$ cat src/rtl/seven_seg_pkg.sv
// Shared constants, digit-code type and code sanitiser for the seven-segment display blocks.
package seven_seg_pkg;

  localparam int N_DIGITS = 4;
  localparam int DIGIT_W  = 2;
  localparam int NUM_W    = 4;

  typedef logic [NUM_W-1:0] digit_code_t;

  localparam digit_code_t NUM_BLANK = 4'hA;
  localparam digit_code_t NUM_DASH  = 4'hF;

  // Codes the decoder has no glyph for (B..E) are shown as blank.
  function automatic digit_code_t sanitise_code(input digit_code_t code);
    if ((code >= 4'hB) && (code <= 4'hE)) return NUM_BLANK;
    return code;
  endfunction

endpackage

$ cat src/rtl/scan_prescaler.sv
// Free-running 0..DIV-1 counter with a tick on the last count; shared by display scanners.
module scan_prescaler #(
  parameter int DIV   = 100000,
  parameter int CNT_W = $clog2(DIV)
) (
  input  logic             clk,
  input  logic             rst_n,
  output logic [CNT_W-1:0] count,
  output logic             tick
);

  localparam logic [CNT_W-1:0] LAST = CNT_W'(DIV - 1);

  assign tick = (count == LAST);

  always_ff @(posedge clk or negedge rst_n) begin
    if (!rst_n) count <= '0;
    else if (tick) count <= '0;
    else count <= count + CNT_W'(1);
  end

endmodule

$ cat src/rtl/seven_seg_scanner.sv
// Four-digit scanner feeding one shared seven-segment decoder, with tear-free double buffering.
// Optional leading-zero suppression: define SEVEN_SEG_LZ_BLANK_EN.
module seven_seg_scanner
  import seven_seg_pkg::*;
#(
  parameter int DIV          = 100000,
  parameter int BLANK_CYCLES = 1000
) (
  input  logic                clk,
  input  logic                rst_n,
  input  logic [15:0]         value_in,
  input  logic                load,
  input  logic [N_DIGITS-1:0] digit_en,
  output logic [NUM_W-1:0]    num,
  output logic [DIGIT_W-1:0]  digit,
  output logic                en,
  output logic                frame_done
);

  localparam int CNT_W = $clog2(DIV);
  localparam logic [CNT_W-1:0] BLANK_C = CNT_W'(BLANK_CYCLES);

  logic [CNT_W-1:0]   pre_cnt;
  logic               tick;
  logic [DIGIT_W-1:0] slot;
  logic [15:0]        active;
  logic [15:0]        pending;
  logic               pend_vld;

  logic [DIGIT_W-1:0] slot_nxt;
  logic [CNT_W-1:0]   pre_nxt;
  logic [15:0]        act_nxt;
  logic               wrap;

  scan_prescaler #(.DIV(DIV), .CNT_W(CNT_W)) u_prescaler (
    .clk   (clk),
    .rst_n (rst_n),
    .count (pre_cnt),
    .tick  (tick)
  );

  // Code shown for one digit of a value, after sanitising and optional zero suppression.
  function automatic digit_code_t pick_code(input logic [15:0] val, input logic [DIGIT_W-1:0] idx);
    digit_code_t c [N_DIGITS];
`ifdef SEVEN_SEG_LZ_BLANK_EN
    logic zero_above;
    logic lead;
`endif
    for (int i = 0; i < N_DIGITS; i++) c[i] = sanitise_code(val[4*i +: 4]);
`ifdef SEVEN_SEG_LZ_BLANK_EN
    zero_above = 1'b1;
    for (int i = N_DIGITS - 1; i >= 1; i--) begin
      lead       = zero_above && (c[i] == 4'h0);
      zero_above = zero_above && ((c[i] == 4'h0) || (c[i] == NUM_BLANK));
      if (lead) c[i] = NUM_BLANK;
    end
`endif
    return c[idx];
  endfunction

  // Post-edge view of slot, prescaler and active value so outputs line up with the edge.
  always_comb begin
    slot_nxt = tick ? slot + DIGIT_W'(1) : slot;
    pre_nxt  = tick ? '0 : pre_cnt + CNT_W'(1);
    wrap     = tick && (slot == DIGIT_W'(N_DIGITS - 1));
    act_nxt  = active;
    if (wrap) begin
      if (load) act_nxt = value_in;
      else if (pend_vld) act_nxt = pending;
    end
  end

  always_ff @(posedge clk or negedge rst_n) begin
    if (!rst_n) begin
      slot       <= '0;
      active     <= {N_DIGITS{NUM_BLANK}};
      pending    <= {N_DIGITS{NUM_BLANK}};
      pend_vld   <= 1'b0;
      num        <= NUM_BLANK;
      en         <= 1'b0;
      frame_done <= 1'b0;
    end else begin
      slot       <= slot_nxt;
      active     <= act_nxt;
      frame_done <= wrap;
      num        <= pick_code(act_nxt, slot_nxt);
      en         <= digit_en[slot_nxt] && (pre_nxt >= BLANK_C);
      if (wrap) begin
        pend_vld <= 1'b0;
      end else if (load) begin
        pending  <= value_in;
        pend_vld <= 1'b1;
      end
    end
  end

  assign digit = slot;

endmodule

$ cat config.mk
export PLATFORM = ihp-sg13g2
export DESIGN_NAME = seven_seg_scanner
export DESIGN_NICKNAME = d
export VERILOG_FILES = /design/src/rtl/seven_seg_pkg.sv /design/src/rtl/scan_prescaler.sv /design/src/rtl/seven_seg_scanner.sv
export SDC_FILE = /design/constraint.sdc
export NUM_CORES = 1
export LEC_CHECK = 0
export CAP_MARGIN = 25
export CELL_PAD_IN_SITES_DETAIL_PLACEMENT = 0
export CELL_PAD_IN_SITES_GLOBAL_PLACEMENT = 2
export CORE_MARGIN = 22
export CORE_UTILIZATION = 47
export CTS_BUF_LIST = sg13g2_buf_8
export DETAILED_ROUTE_END_ITERATION = 7
export DONT_BUFFER_PORTS = 1
export GPL_TIMING_DRIVEN = 0
export MAX_ROUTING_LAYER = Metal4
export PLACE_DENSITY = 0.85
export SYNTH_ARGS = -nofsm -noshare
export SYNTH_HDL_FRONTEND = slang
export SYNTH_SLANG_ARGS = --single-unit
$ cat constraint.sdc
create_clock -name clk -period 4.9 [get_ports clk]
set_input_delay 0.245 -clock clk [delete_from_list [all_inputs] [get_ports clk]]
set_output_delay 0.245 -clock clk [all_outputs]
set_load 0.1 [all_outputs]
==> Word-level counts from Yosys, hierarchy flattened <==
Index checks and enable logic that the tools add are counted.
{ "word_totals": {"inputBits": 23, "ff_bits": 58, "elab_cells": 57, "output_inout_bits": 8} }
{ "classes": {"eq_ne": 2, "n_mux": 24, "add_sub_neg": 2, "bitwise_logic": 2, "magnitude_cmp": 11, "n_reduce_logical": 8} }
{ "op_table": {"columns": ["op", "n"], "rows": [
  ["$mux W16", 3],
  ["$mux W4", 10],
  ["$add A17 B1 Y17 const B", 1],
  ["$eq A17 B17 Y1 const B", 1],
  ["$ge A17 B10 Y1 const B", 1],
  ["$mux W17", 1],
  ["$ge A4 B4 Y1 const B", 4],
  ["$le A4 B4 Y1 const B", 4],
  ["$bmux W4 S2", 1],
  ["$mux W1", 7],
  ["$logic_and A1 B1 Y1", 6],
  ["$ge A3 B3 Y1 const B", 1],
  ["$lt A2 B3 Y1 const B", 1],
  ["$not A2 Y3", 1],
  ["$add A2 B1 Y2 const B", 1],
  ["$bmux W1 S2", 1],
  ["$eq A2 B2 Y1 const B", 1],
  ["$mux W2", 1],
  ["$reduce_and A2 Y1", 1],
  ["$reduce_bool A2 Y1", 1],
  ["$not A1 Y1", 1]
]} }

==> Logic depth before layout (Yosys ltp) <==
Gate-level depths: netlist of the first run.
{ "depth": {"depth_word": 10, "ltp_mapped": 11, "mapped_depth_nobuf": 9} }

==> By module <==
Synthesis of the first run repeated with hierarchy kept, for this count alone.
{ "unflattened": {"cells_unflattened": 301, "area_unflattened_um2": 5415.9} }
{ "by_module_without_submodules": {"columns": ["mod", "area_per_inst_um2", "instances", "cells_each", "seq_area_each_um2"], "rows": [
  ["seven_seg_scanner", 4000.6, 1, 231, 2008.5],
  ["scan_prescaler", 1415.2, 1, 70, 832.8]
]} }

==> Worst setup path after synthesis of the first run <==
Ideal clock, no wire load.
{ "synth_timing": {"path_type": "flip-flop to flip-flop", "from": "register slot[0], in the netlist digit[0]", "to": "register num[0]", "path_stages_with_launch": 9, "required_ns": 4.772, "path_buffers": 1, "setup_time_ns": 0.128, "arrival_ns": 1.612, "setup_slack_ns": 3.160, "synth_period_minus_slack_ns": 1.740, "path_cell_list": "dfrbpq_1 -> nand3_1 -> nor4_2 -> buf_2 -> mux2_1 -> nand4_1 -> mux2_1 -> nand3_1 -> a22oi_1"} }
{ "synth_between": {"elab_chain_len": 10, "word_cells_on_any_way": 29, "cone_classes": "add/sub: 1; order compare: 8; eq/ne: 1; mux: 13; bitwise: 1; reduce/logical: 5"} }
{ "synth_rtl": {"columns": ["element", "line_no", "text"], "rows": [
  ["from (decl)", "seven_seg_scanner.sv:25", "logic [DIGIT_W-1:0] slot;"],
  ["from (signal assigned)", "seven_seg_scanner.sv:83", "slot <= slot_nxt;"],
  ["$eq A2 B2 Y1", "seven_seg_scanner.sv:65", "wrap = tick && (slot == DIGIT_W'(N_DIGITS - 1));"],
  ["$logic_and A1 B1 Y1", "seven_seg_scanner.sv:65", null],
  ["$mux W16", "seven_seg_scanner.sv:67", "if (wrap) begin"],
  ["$ge A4 B4 Y1 or $le A4 B4 Y1 (tied branches)", "seven_seg_pkg.sv:15", "if ((code >= 4'hB) && (code <= 4'hE)) return NUM_BLANK;"],
  ["$logic_and A1 B1 Y1", "seven_seg_pkg.sv:15", null],
  ["$mux W1", "seven_seg_pkg.sv:15", null],
  ["$mux W4", "seven_seg_pkg.sv:16", "return code;"],
  ["$bmux W4 S2 *", "seven_seg_scanner.sv:58", "return c[idx];"],
  ["$mux W4 (implied by the code) * (2 in series)", "seven_seg_scanner.sv:58", null],
  ["to (signal assigned)", "seven_seg_scanner.sv:86", "num <= pick_code(act_nxt, slot_nxt);"],
  ["to (decl)", "seven_seg_scanner.sv:14", "output logic [NUM_W-1:0] num,"]
]} }
Every way passes the cells marked *; elsewhere a longest branch is shown, timed or not. The select of a mux whose other input is x is not followed.
A chain may end at the register's enable or synchronous reset.

==> Worst setup path in the final report of the first run <==
{ "layout_timing": {"from": "register slot[0], in the netlist digit[0]", "to": "register pending[14]"} }
{ "layout_between": {"elab_chain_len": 4} }
{ "layout_rtl": {"columns": ["element", "line_no", "text"], "rows": [
  ["$eq A2 B2 Y1", "seven_seg_scanner.sv:65", null],
  ["$logic_and A1 B1 Y1", "seven_seg_scanner.sv:65", null],
  ["named net wrap", "seven_seg_scanner.sv:33", "logic wrap;"],
  ["$not A1 Y1 (no source line)", null, null],
  ["$reduce_and A2 Y1 (no source line)", null, null],
  ["to (signal assigned)", "seven_seg_scanner.sv:77", "pending <= {N_DIGITS{NUM_BLANK}};"],
  ["to (signal assigned)", "seven_seg_scanner.sv:91", "pending <= value_in;"],
  ["to (decl)", "seven_seg_scanner.sv:27", "logic [15:0] pending;"]
]} }
The timed path passes the listed nets, and every way through them passes these cells.

==> impl_metrics.env, run 1 <==
export IMPL_status="complete, but fails checks"
export IMPL_violations="fanout limit"
export IMPL_crit_path_end_kind="flip-flop"
export IMPL_synthCells=319
export IMPL_grt_pass1_wl_mm=16.5
export IMPL_clock_sinks=58
export IMPL_worst_r2r_endpoint="pending[14]$_DFFE_PN0P_"
export IMPL_synth_seq_area_share_pct=52.1
export IMPL_p_per_area_mw_per_mm2=175
export IMPL_rrSetupSlack_ns=2.58
export IMPL_antenna_found_initial=0
export IMPL_vias_per_cell=6.55
export IMPL_drc=0
export IMPL_dieWidth_um=152
export IMPL_hold_viol=0
export IMPL_core_mm2=0.0114
export IMPL_grt_ovfl_total=0
export IMPL_crit_top_cell="buf_1"
export IMPL_die_h_um=152
export IMPL_initial_core_util_pct=47.9
export IMPL_required_ns=5.01
export IMPL_arrival_ns=2.43
export IMPL_layout_cells_non_filler=354
export IMPL_cts_htree_levels=4
export IMPL_layout_commonest_cell="dfrbpq_1"
export IMPL_postCtsHoldBufs=0
export IMPL_io_buffers=0
export IMPL_ctsResizeCount=0
export IMPL_r2r_cells=9
export IMPL_place_congestion=0.606
export IMPL_final_cell_mix="dfrbpq_1, inv_1, nor2_1"
export IMPL_wl_mm=10.3
export IMPL_clk_path_buf_depth=2
export IMPL_cts_made_buffers=17
export IMPL_dpl_cell_count=331
export IMPL_ys_flop_type="dfrbpq_1"
export IMPL_min_period_over_period_pct=47.3
export IMPL_clock_fmax_mhz=431
export IMPL_ys_types=29
export IMPL_synth_area_per_cell_um2=17.1
export IMPL_fanout_violations=1
export IMPL_cts_tree="done"
export IMPL_drv_slew=0
export IMPL_place_ws_ns=2.57
export IMPL_dp_hpwl_mm=7.56
export IMPL_cpPeakStageDelay_ns=0.51
export IMPL_synth_seq_cells=58
export IMPL_drive_gt1_share_pct=6.78
export IMPL_maxCapViolations=0
export IMPL_grt_pass1_vias=2527
export IMPL_hold_path_depth=1
export IMPL_seq_area_mm2=0.00284
export IMPL_path_cells="nand3_1 > nor4_2 > buf_1 > buf_1 > nor2b_1 > buf_2 > buf_1 > buf_1 > mux2_1"
export IMPL_min_from="value_in[13]"
export IMPL_grt_setup_unrepaired="false"
export IMPL_hold_class="in2reg"
export IMPL_vias=2320
export IMPL_n_tap_cell=0
export IMPL_worst_pin_slew_ns=0.666
export IMPL_track_usage_pct=8.93
export IMPL_layout_min_cycle_time_ns=2.32
export IMPL_path_clk_slew_ns=0.03
export IMPL_fin_setup_tns_ns=0
export IMPL_cp_start_kind="flip-flop"
export IMPL_die_area_mm2=0.0230
export IMPL_power_uw=1050
export IMPL_ios=31
export IMPL_synth_nets=342
export IMPL_finalWorstSetupSlack_ns=2.58
export IMPL_cts_setup_buffers=0
export IMPL_n_fill_cell=651
export IMPL_ant_nets=0
export IMPL_first_pass_iters=4
export IMPL_slew_headroom_pct=73.4
export IMPL_nNetsFinal=373
export IMPL_drt_initial_drc_count=98
export IMPL_multiInputGateArea_mm2=0.00237
export IMPL_finalSetupViolCount=0
export IMPL_whs_ns=0.0891
export IMPL_clock_latency_ns=0.23
export IMPL_min_to="pending[13]$_DFFE_PN1P_"
export IMPL_wl_per_cell_um=29.1
export IMPL_crit_type="reg2reg"
export IMPL_fin_skew_ns=0.00851
export IMPL_critPathSlowestCell="dfrbpq_1"
export IMPL_yosysWarnings=1
export IMPL_insertedDiodeCount=0
export IMPL_rows=28
export IMPL_leakage_uw=0.368
export IMPL_cp_max_fo=8
export IMPL_r2r_start="digit[0]$_DFF_PN0_"
export IMPL_grt_max_degree=59
export IMPL_syn_to_final_growth_pct=9.55
export IMPL_vdd_drop_max_mv=1.79
export IMPL_syn_cell_area_mm2=0.00545
export IMPL_ctsRootBufferMaster="buf_8"
==> routing by layer <==
metal / global-route usage [%] / vias up / share of wire [%] / routed length (um)
Metal2: 15.4 / 1092 / 53 / 5470
Metal5: - / - / 0 / 0
Metal1: - / 1217 / - / -
Metal3: 10.8 / 11 / 46 / 4780
Metal4: 0 / 0 / 0.53 / 55
==> how the worst max path moves through the flow <==
stage               slack, ns                 endpoint          startpoint  cells past startpoint
floorplan                3.16         num[0]$_DFF_PN0_  digit[0]$_DFF_PN0_                      8
global placement         2.78         num[0]$_DFF_PN0_  digit[0]$_DFF_PN0_                      8
detailed placement       2.57  pending[12]$_DFFE_PN0P_  digit[0]$_DFF_PN0_                      9
CTS                      2.57  pending[14]$_DFFE_PN0P_  digit[0]$_DFF_PN0_                      9
global route             2.40   pending[9]$_DFFE_PN1P_  digit[0]$_DFF_PN0_                     10
finish                   2.58  pending[14]$_DFFE_PN0P_  digit[0]$_DFF_PN0_                      9
==> report_power, final <==
part / switching [uW] / internal [uW] / total, uW
Clock: 141 / 255 / 397
Combinational: 9.96 / 11.2 / 21.2
Sequential: 3.79 / 623 / 627
Total: 155 / 890 / 1050
==> synthesized netlist by cell type (6+ instances only) <==
cell      number  area, um^2
nor2_1        28         203
xnor2_1       12         174
dfrbpq_1      58        2840
mux2_1        14         254
a21oi_1       13         118
nand4_1        7        76.2
nand3_1       16         145
nand2b_1      13         118
buf_1          9        65.3
xor2_1         8         116
a22oi_1       26         282
o21ai_1       12         109
inv_1         27         147
nand3b_1       6        76.2
nand2_1       20         145
and2_1        21         191
==> state kept, by name (all words and copies together) (netlist names) <==
signal / count
u_prescaler.count: 17
active: 16
pending: 16
num: 4
digit: 2
en: 1
frame_done: 1
pend_vld: 1
==> through the flow <==
stage / util, % / area, um^2
2_1_floorplan: - / 5450
3_3_place_gp: 47.9 / 5450
3_5_place_dp: 48.7 / 5540
4_1_cts: 52.5 / 5970
5_1_grt: 52.5 / 5970
6_report: 52.5 / 5970
==> cell type report <==
type,instances,area share [%]
Timing Repair Buffer,12,1.46
Clock inverter,6,0.547
Buffer,12,1.55
Clock buffer,17,6.71
Sequential cell,58,47.6
Inverter,27,2.46
Multi-Input combinational cell,222,39.7
==> cells by family (layout without fill, tap and decap cells) <==
group	after synthesis	count (layout)	synth area share, %
and+or+nand+nor	134	134	22.5
DFF	58	58	52.1
AOI/OAI and AO/OA	52	52	9.60
buffers and inverters	39	74	4.39
xor gates and xnor gates	20	20	5.33
muxes	16	16	6.06
==> worst max-delay path: cells and delay by family (launching register included) <==
family | cells | cell delay (ns)
DFF | 1 | 0.51
buffers and inverters | 5 | 0.87
and+or+nand+nor | 3 | 0.64
muxes | 1 | 0.18
Power figures use the tool's default switching activity.
==> inputs of run 2 (changes only) <==
- ABC_AREA: not set -> 1
- CORE_UTILIZATION: 47 -> 41
- PLACE_DENSITY: 0.85 -> 0.78
- clock period: 4.9 -> 2.35 ns (I/O delays scaled with it)
==> run 2 against run 1 <==
The flow finishes with violations (hold timing, fanout limit). Critical path type unchanged. Sequential power increased by 120%. First-iteration DRC count increased by 1.0%. Utilization decreased by 5.9 points. Highest routed layer unchanged. Routed wire length decreased by 5.7%. Sequential share of layout area decreased by 0.30 points. Combinational power increased to 2.6 times the previous value. Sequential cell count unchanged. Synthesized area decreased by 1.8%. Worst hold slack got worse by 0.090 ns. Die area increased by 8.9%.
==> impl_metrics.env, run 2 <==
export IMPL_drv_slew=0
export IMPL_arrival_ns=2.24
export IMPL_grt_ovfl_total=0
export IMPL_yosys_area_share_simple_pct=29.2
export IMPL_r2r_start="digit[0]$_DFF_PN0_"
export IMPL_drc=0
export IMPL_grt_pass1_wl_mm=15.4
export IMPL_worst_pin_slew_ns=0.478
export IMPL_p_per_area_mw_per_mm2=373
export IMPL_antenna_found_initial=0
export IMPL_synth_nets=381
export IMPL_critPathSlowestCell="dfrbpq_1"
export IMPL_die_area_mm2=0.0251
export IMPL_syn_cell_area_mm2=0.00536
export IMPL_yosysTopAreaCellShare_pct=53.1
export IMPL_required_ns=2.45
export IMPL_place_area_mm2=0.00541
export IMPL_r2r_cells=9
export IMPL_ios=31
export IMPL_crit_top_cell="buf_1"
export IMPL_fin_setup_tns_ns=0
export IMPL_vias_per_cell=5.85
export IMPL_crit_buf_inv=5
export IMPL_grt_pass1_vias=2453
export IMPL_cts_tree="done"
export IMPL_cp_depth=9
export IMPL_largest_register_ffs=17
export IMPL_ant_nets=0
export IMPL_synth_compound_area_share_pct=7.88
export IMPL_layout_commonest_cell="nand2_1"
export IMPL_yosysTopAreaCell="dfrbpq_1"
export IMPL_vdd_drop_max_mv=3.05
export IMPL_post_route_cell_area_mm2=0.00601
export IMPL_worst_r2r_endpoint="pending[10]$_DFFE_PN0P_"
export IMPL_finalSetupViolCount=0
export IMPL_ys_types=27
export IMPL_drive_gt1_share_pct=7.75
export IMPL_synth_xor_area_share_pct=0.813
export IMPL_fanout_violations=1
export IMPL_synth_area_per_cell_um2=15.0
export IMPL_vias=2340
export IMPL_synthMuxAreaShare_pct=2.71
export IMPL_cpPeakStageDelay_ns=0.48
export IMPL_n_fill_cell=805
export IMPL_largest_registers="u_prescaler.count: 17 flops, active: 16 flops, pending: 16 flops"
export IMPL_clk_path_buf_depth=2
export IMPL_layout_cells_non_filler=400
export IMPL_maxCapViolations=0
export IMPL_drt_initial_drc_count=99
export IMPL_leakage_uw=0.455
export IMPL_hold_class="in2async"
export IMPL_clock_fmax_mhz=469
export IMPL_rrSetupSlack_ns=0.22
export IMPL_die_h_um=158
export IMPL_path_clk_slew_ns=0.03
export IMPL_n_tap_cell=0
export IMPL_clock_latency_ns=0.22
export IMPL_final_cell_mix="nand2_1, dfrbpq_1, inv_1"
export IMPL_regMostFlops="u_prescaler.count"
export IMPL_place_congestion=0.608
export IMPL_yosysWarnings=1
export IMPL_synth_most_common_cell="nand2_1"
export IMPL_status="complete, but fails checks"
export IMPL_dpl_cell_count=366
export IMPL_hold_viol=2
export IMPL_grt_max_degree=59
export IMPL_wl_mm=9.72
export IMPL_min_period_over_period_pct=90.7
export IMPL_violations="hold timing, fanout limit"
export IMPL_synthTopCellsByArea="dfrbpq_1, nand2_1, inv_1, nor2_1, nand2b_1"
export IMPL_io_buffers=0
export IMPL_dp_hpwl_mm=7.11
export IMPL_ys_flop_type="dfrbpq_1"
export IMPL_crit_path_end_kind="flip-flop"
export IMPL_layout_min_cycle_time_ns=2.13
export IMPL_wl_per_cell_um=24.3
export IMPL_slew_headroom_pct=80.9
export IMPL_grt_setup_unrepaired="false"
export IMPL_nNetsFinal=419
export IMPL_dieWidth_um=158
export IMPL_cp_start_kind="flip-flop"
export IMPL_core_mm2=0.0129
export IMPL_cp_max_fo=8
export IMPL_initial_core_util_pct=41.5
export IMPL_cts_htree_levels=4
export IMPL_clock_sinks=58
export IMPL_rows=30
export IMPL_synth_comb_area_leader="simple AND/OR/NAND/NOR gates"
export IMPL_whs_ns=-0.000760
export IMPL_cts_made_buffers=17
export IMPL_ctsRootBufferMaster="buf_8"
export IMPL_syn_to_final_growth_pct=12.2
export IMPL_crit_type="reg2reg"
export IMPL_insertedDiodeCount=0
export IMPL_path_cells="nand3_1 > nor2_2 > buf_8 > buf_1 > inv_1 > nand2_1 > buf_2 > buf_1 > mux2_1"
export IMPL_synth_common_cells="nand2_1, dfrbpq_1, inv_1"
export IMPL_crit_family="buffers and inverters"
export IMPL_first_pass_iters=4
export IMPL_synth_seq_area_share_pct=53.1
export IMPL_synthCells=358
export IMPL_synth_seq_cells=58
export IMPL_track_usage_pct=7.92
export IMPL_fin_skew_ns=0.00548
## run 2: cell types whose count changed after synthesis, sizes merged, moves of 7 or more
cell | before | now
and2 | 21 | 1
nor2 | 28 | 37
o21ai | 12 | 19
nor3 | 3 | 11
a22oi | 26 | 13
xnor2 | 12 | 1
nand2 | 21 | 89
inv | 27 | 45
nand2b | 13 | 21
## run 2: layout make-up
type	count	area, um^2	share of cell area, %
clock buffers	17	401	6.67
multi-input cells	246	2180	36.2
flip-flops and latches	58	2840	47.3
plain buffers	9	92.5	1.54
inverters	45	245	4.07
repair buffers	19	221	3.68
clock inverters	6	32.7	0.543
## run 2: where the power goes
part	internal [uW]	total [uW]	switching, uW
Sequential	1350	1360	7.63
Combinational	32.0	56.0	24.0
Clock	532	826	294
Total	1910	2240	325
## run 2: cells by family (layout without fill, tap and decap cells)
kind of cell / count (synthesis) / count (layout)
AO/OA/AOI/OAI: 44 / 44
buffers and inverters: 54 / 96
XOR/XNOR: 3 / 3
AND/OR/NAND/NOR: 191 / 191
multiplexers: 8 / 8
flip-flops: 58 / 58
## run 2: worst max-delay path by stage
| stage | startpoint | end | slack, ns |
|---|---|---|---|
| 4_1_cts | u_prescaler.count[0]$_DFF_PN0_ | pending[12]$_DFFE_PN0P_ | 0.16 |
| 3_5_place_dp | u_prescaler.count[0]$_DFF_PN0_ | pending[12]$_DFFE_PN0P_ | 0.18 |
| 5_1_grt | u_prescaler.count[9]$_DFF_PN0_ | pending[10]$_DFFE_PN0P_ | 0.02 |
| 6_report | digit[0]$_DFF_PN0_ | pending[10]$_DFFE_PN0P_ | 0.22 |
| 3_3_place_gp | u_prescaler.count[0]$_DFF_PN0_ | num[1]$_DFF_PN1_ | 0.47 |
| 2_1_floorplan | digit[0]$_DFF_PN0_ | num[0]$_DFF_PN0_ | 0.77 |
## run 2: worst reg2reg max path: cells and delay by family, from the launching register on
| family | cells | stage delay (ns) |
|---|---|---|
| DFF | 1 | 0.48 |
| buffers and inverters | 5 | 0.75 |
| and+or+nand+nor | 3 | 0.59 |
| muxes | 1 | 0.20 |
## run 2: per-layer routing
metal | up-vias | wire [um] | GRT usage, %
Metal3 | 31 | 3940 | 8.42
Metal4 | 0 | 202 | 0.151
Metal2 | 1032 | 5580 | 15.0
Metal1 | 1277 | - | -
Metal5 | - | 0 | -
## run 2: what timing repair did
action,in CTS,in global routing
resized for setup,0,0
hold buffers,8,1
endpoints found under the setup margin,0,10
setup buffers,0,2
endpoints found under the hold margin,8,1
## run 2: through the flow
| stage | setup slack, ns | total power, uW | utilization (%) |
|---|---|---|---|
| floorplan | 0.770 | 1400 | - |
| global placement | 0.465 | 1410 | 41.5 |
| detailed placement | 0.178 | 1420 | 42.0 |
| CTS | 0.164 | 2260 | 46.3 |
| global route | 0.0172 | 2300 | 46.6 |
| finish | 0.219 | 2240 | 46.6 |
==> inputs of run 3 (changes only) <==
- REMOVE_ABC_BUFFERS: not set -> 1
==> run 3 against run 2 <==
The run ends with fanout limit unresolved. Via count decreased by 1.2%. Sequential cell count unchanged. Routed wire length is 1.9% lower. Global-route usage barely moved. Combinational power shrank 7.7%. Final cell count down 1.0%. Clock power hardly changed. Critical path type unchanged.
==> impl_metrics.env, run 3 (synthesized netlist as in run 2, its figures left out) <==
export IMPL_fin_skew_ns=0.00390
export IMPL_critPathSlowestCell="dfrbpq_1"
export IMPL_utilization_pct=46.3
export IMPL_place_ws_ns=-0.0429
export IMPL_status="complete, but fails checks"
export IMPL_n_fill_cell=807
export IMPL_grt_pass1_vias=2469
export IMPL_layout_min_cycle_time_ns=2.05
export IMPL_worst_pin_slew_ns=0.483
export IMPL_place_area_mm2=0.00536
export IMPL_initial_core_util_pct=41.5
export IMPL_track_usage_pct=7.89
export IMPL_leakage_uw=0.454
export IMPL_wl_per_cell_um=24.1
export IMPL_largest_register_ffs=17
export IMPL_clk_path_buf_depth=2
export IMPL_drt_initial_drc_count=64
export IMPL_fin_setup_tns_ns=0
export IMPL_hold_viol=0
export IMPL_grt_ovfl_total=0
export IMPL_ios=31
export IMPL_cts_htree_levels=4
export IMPL_die_area_mm2=0.0251
export IMPL_cts_made_buffers=17
export IMPL_place_congestion=0.590
export IMPL_path_clk_slew_ns=0.03
export IMPL_rrSetupSlack_ns=0.30
export IMPL_dieWidth_um=158
export IMPL_core_mm2=0.0129
export IMPL_first_pass_iters=4
export IMPL_fanout_violations=1
export IMPL_grt_setup_unrepaired="false"
export IMPL_vdd_drop_max_mv=2.60
export IMPL_arrival_ns=2.15
export IMPL_vias_per_cell=5.84
export IMPL_rows=30
export IMPL_required_ns=2.45
export IMPL_cp_max_fo=8
export IMPL_wl_mm=9.54
export IMPL_violations="fanout limit"
export IMPL_slew_headroom_pct=80.7
export IMPL_dp_hpwl_mm=6.86
export IMPL_hold_class="in2async"
export IMPL_final_cell_mix="nand2_1, dfrbpq_1, inv_1"
export IMPL_die_h_um=158
export IMPL_clock_sinks=58
export IMPL_insertedDiodeCount=0
export IMPL_layout_commonest_cell="nand2_1"
export IMPL_syn_to_final_growth_pct=11.5
export IMPL_drc=0
export IMPL_clock_fmax_mhz=489
export IMPL_n_tap_cell=0
export IMPL_largest_registers="u_prescaler.count: 17 flops, active: 16 flops, pending: 16 flops"
export IMPL_cts_tree="done"
export IMPL_seq_area_mm2=0.00284
export IMPL_finalSetupViolCount=0
export IMPL_clock_latency_ns=0.22
export IMPL_io_buffers=0
export IMPL_grt_max_degree=59
export IMPL_grt_pass1_wl_mm=15.5
export IMPL_drv_slew=0
export IMPL_nNetsFinal=415
export IMPL_ant_nets=0
export IMPL_crit_path_end_kind="flip-flop"
export IMPL_drive_gt1_share_pct=7.58
export IMPL_vias=2313
export IMPL_layout_cells_non_filler=396
export IMPL_path_cells="inv_1 > nor3_1 > nand3_1 > buf_1 > buf_1 > nand2b_1 > nand2_1 > nand3_1 > nand3_1 > nand2_1 > nand2_1 > nor2_1 > nor2_1"
export IMPL_post_route_cell_area_mm2=0.00597
export IMPL_min_period_over_period_pct=87.1
export IMPL_regMostFlops="u_prescaler.count"
export IMPL_cp_start_kind="flip-flop"
export IMPL_maxCapViolations=0
export IMPL_crit_type="reg2reg"
export IMPL_antenna_found_initial=0
export IMPL_cpPeakStageDelay_ns=0.48
export IMPL_p_per_area_mw_per_mm2=375
export IMPL_dpl_cell_count=362
export IMPL_ctsRootBufferMaster="buf_8"
export IMPL_multiInputGateArea_mm2=0.00218
export IMPL_finalWorstSetupSlack_ns=0.303
run 3: cell count changes in the layout (fill, tap and decap cells not counted), sizes merged:
cell,delta
buf,-5
dlygate4sd3,+1
run 3: repair_timing:
item	4_1_cts	5_1_grt
endpoints found under the setup margin	1	5
hold buffers	8	2
pin swaps	1	0
gates cloned	0	0
hold endpoints to repair	8	1
setup buffers	2	0
resized for setup	0	3
run 3: path summary, 6_finish.rpt:
kind,cells after the start,end,from
max in group asynchronous,1,en$_DFF_PN0_,rst_n
worst max-delay path,13,num[0]$_DFF_PN0_,digit[0]$_DFF_PN0_
worst min register to register,2,pending[3]$_DFFE_PN1P_,pending[3]$_DFFE_PN1P_
min in group clk,1,pending[12]$_DFFE_PN0P_,value_in[12]
worst max register to register,13,num[0]$_DFF_PN0_,digit[0]$_DFF_PN0_
worst min-delay path,0,pending[2]$_DFFE_PN0P_,rst_n
run 3: report_power, final:
| group | switching (uW) | internal (uW) |
|---|---|---|
| Combinational | 19.7 | 32.0 |
| Sequential | 7.89 | 1350 |
| Clock | 295 | 532 |
| Total | 322 | 1920 |
run 3: area by class of cell:
type / instances / area share, %
clock buffer: 17 / 6.72
clock inverter: 6 / 0.547
inverter: 45 / 4.10
multi-input combinational: 246 / 36.5
sequential: 58 / 47.6
timing repair buffer: 24 / 4.53
run 3: per-stage QoR:
step / hold WS [ns] / total power [uW]
detailed placement: 0.203 / 1410
CTS: 0.0110 / 2260
global placement: 0.202 / 1410
finish: 0.00208 / 2240
floorplan: 0.199 / 1400
global route: 0.00244 / 2310
run 3: worst max-delay path: cells and delay by family, from the launching register on:
family / cells / cell delay [ns]
and+or+nand+nor: 10 / 0.93
buffers and inverters: 3 / 0.51
DFF: 1 / 0.48
run 3: metal layers:
layer	track usage [%]	vias up	share of wire [%]	routed length, um
Metal3	8.98	13	44	4160
Metal4	0	0	0.56	53
Metal5	-	-	0	0
Metal2	14.3	1027	56	5330
Metal1	-	1273	-	-
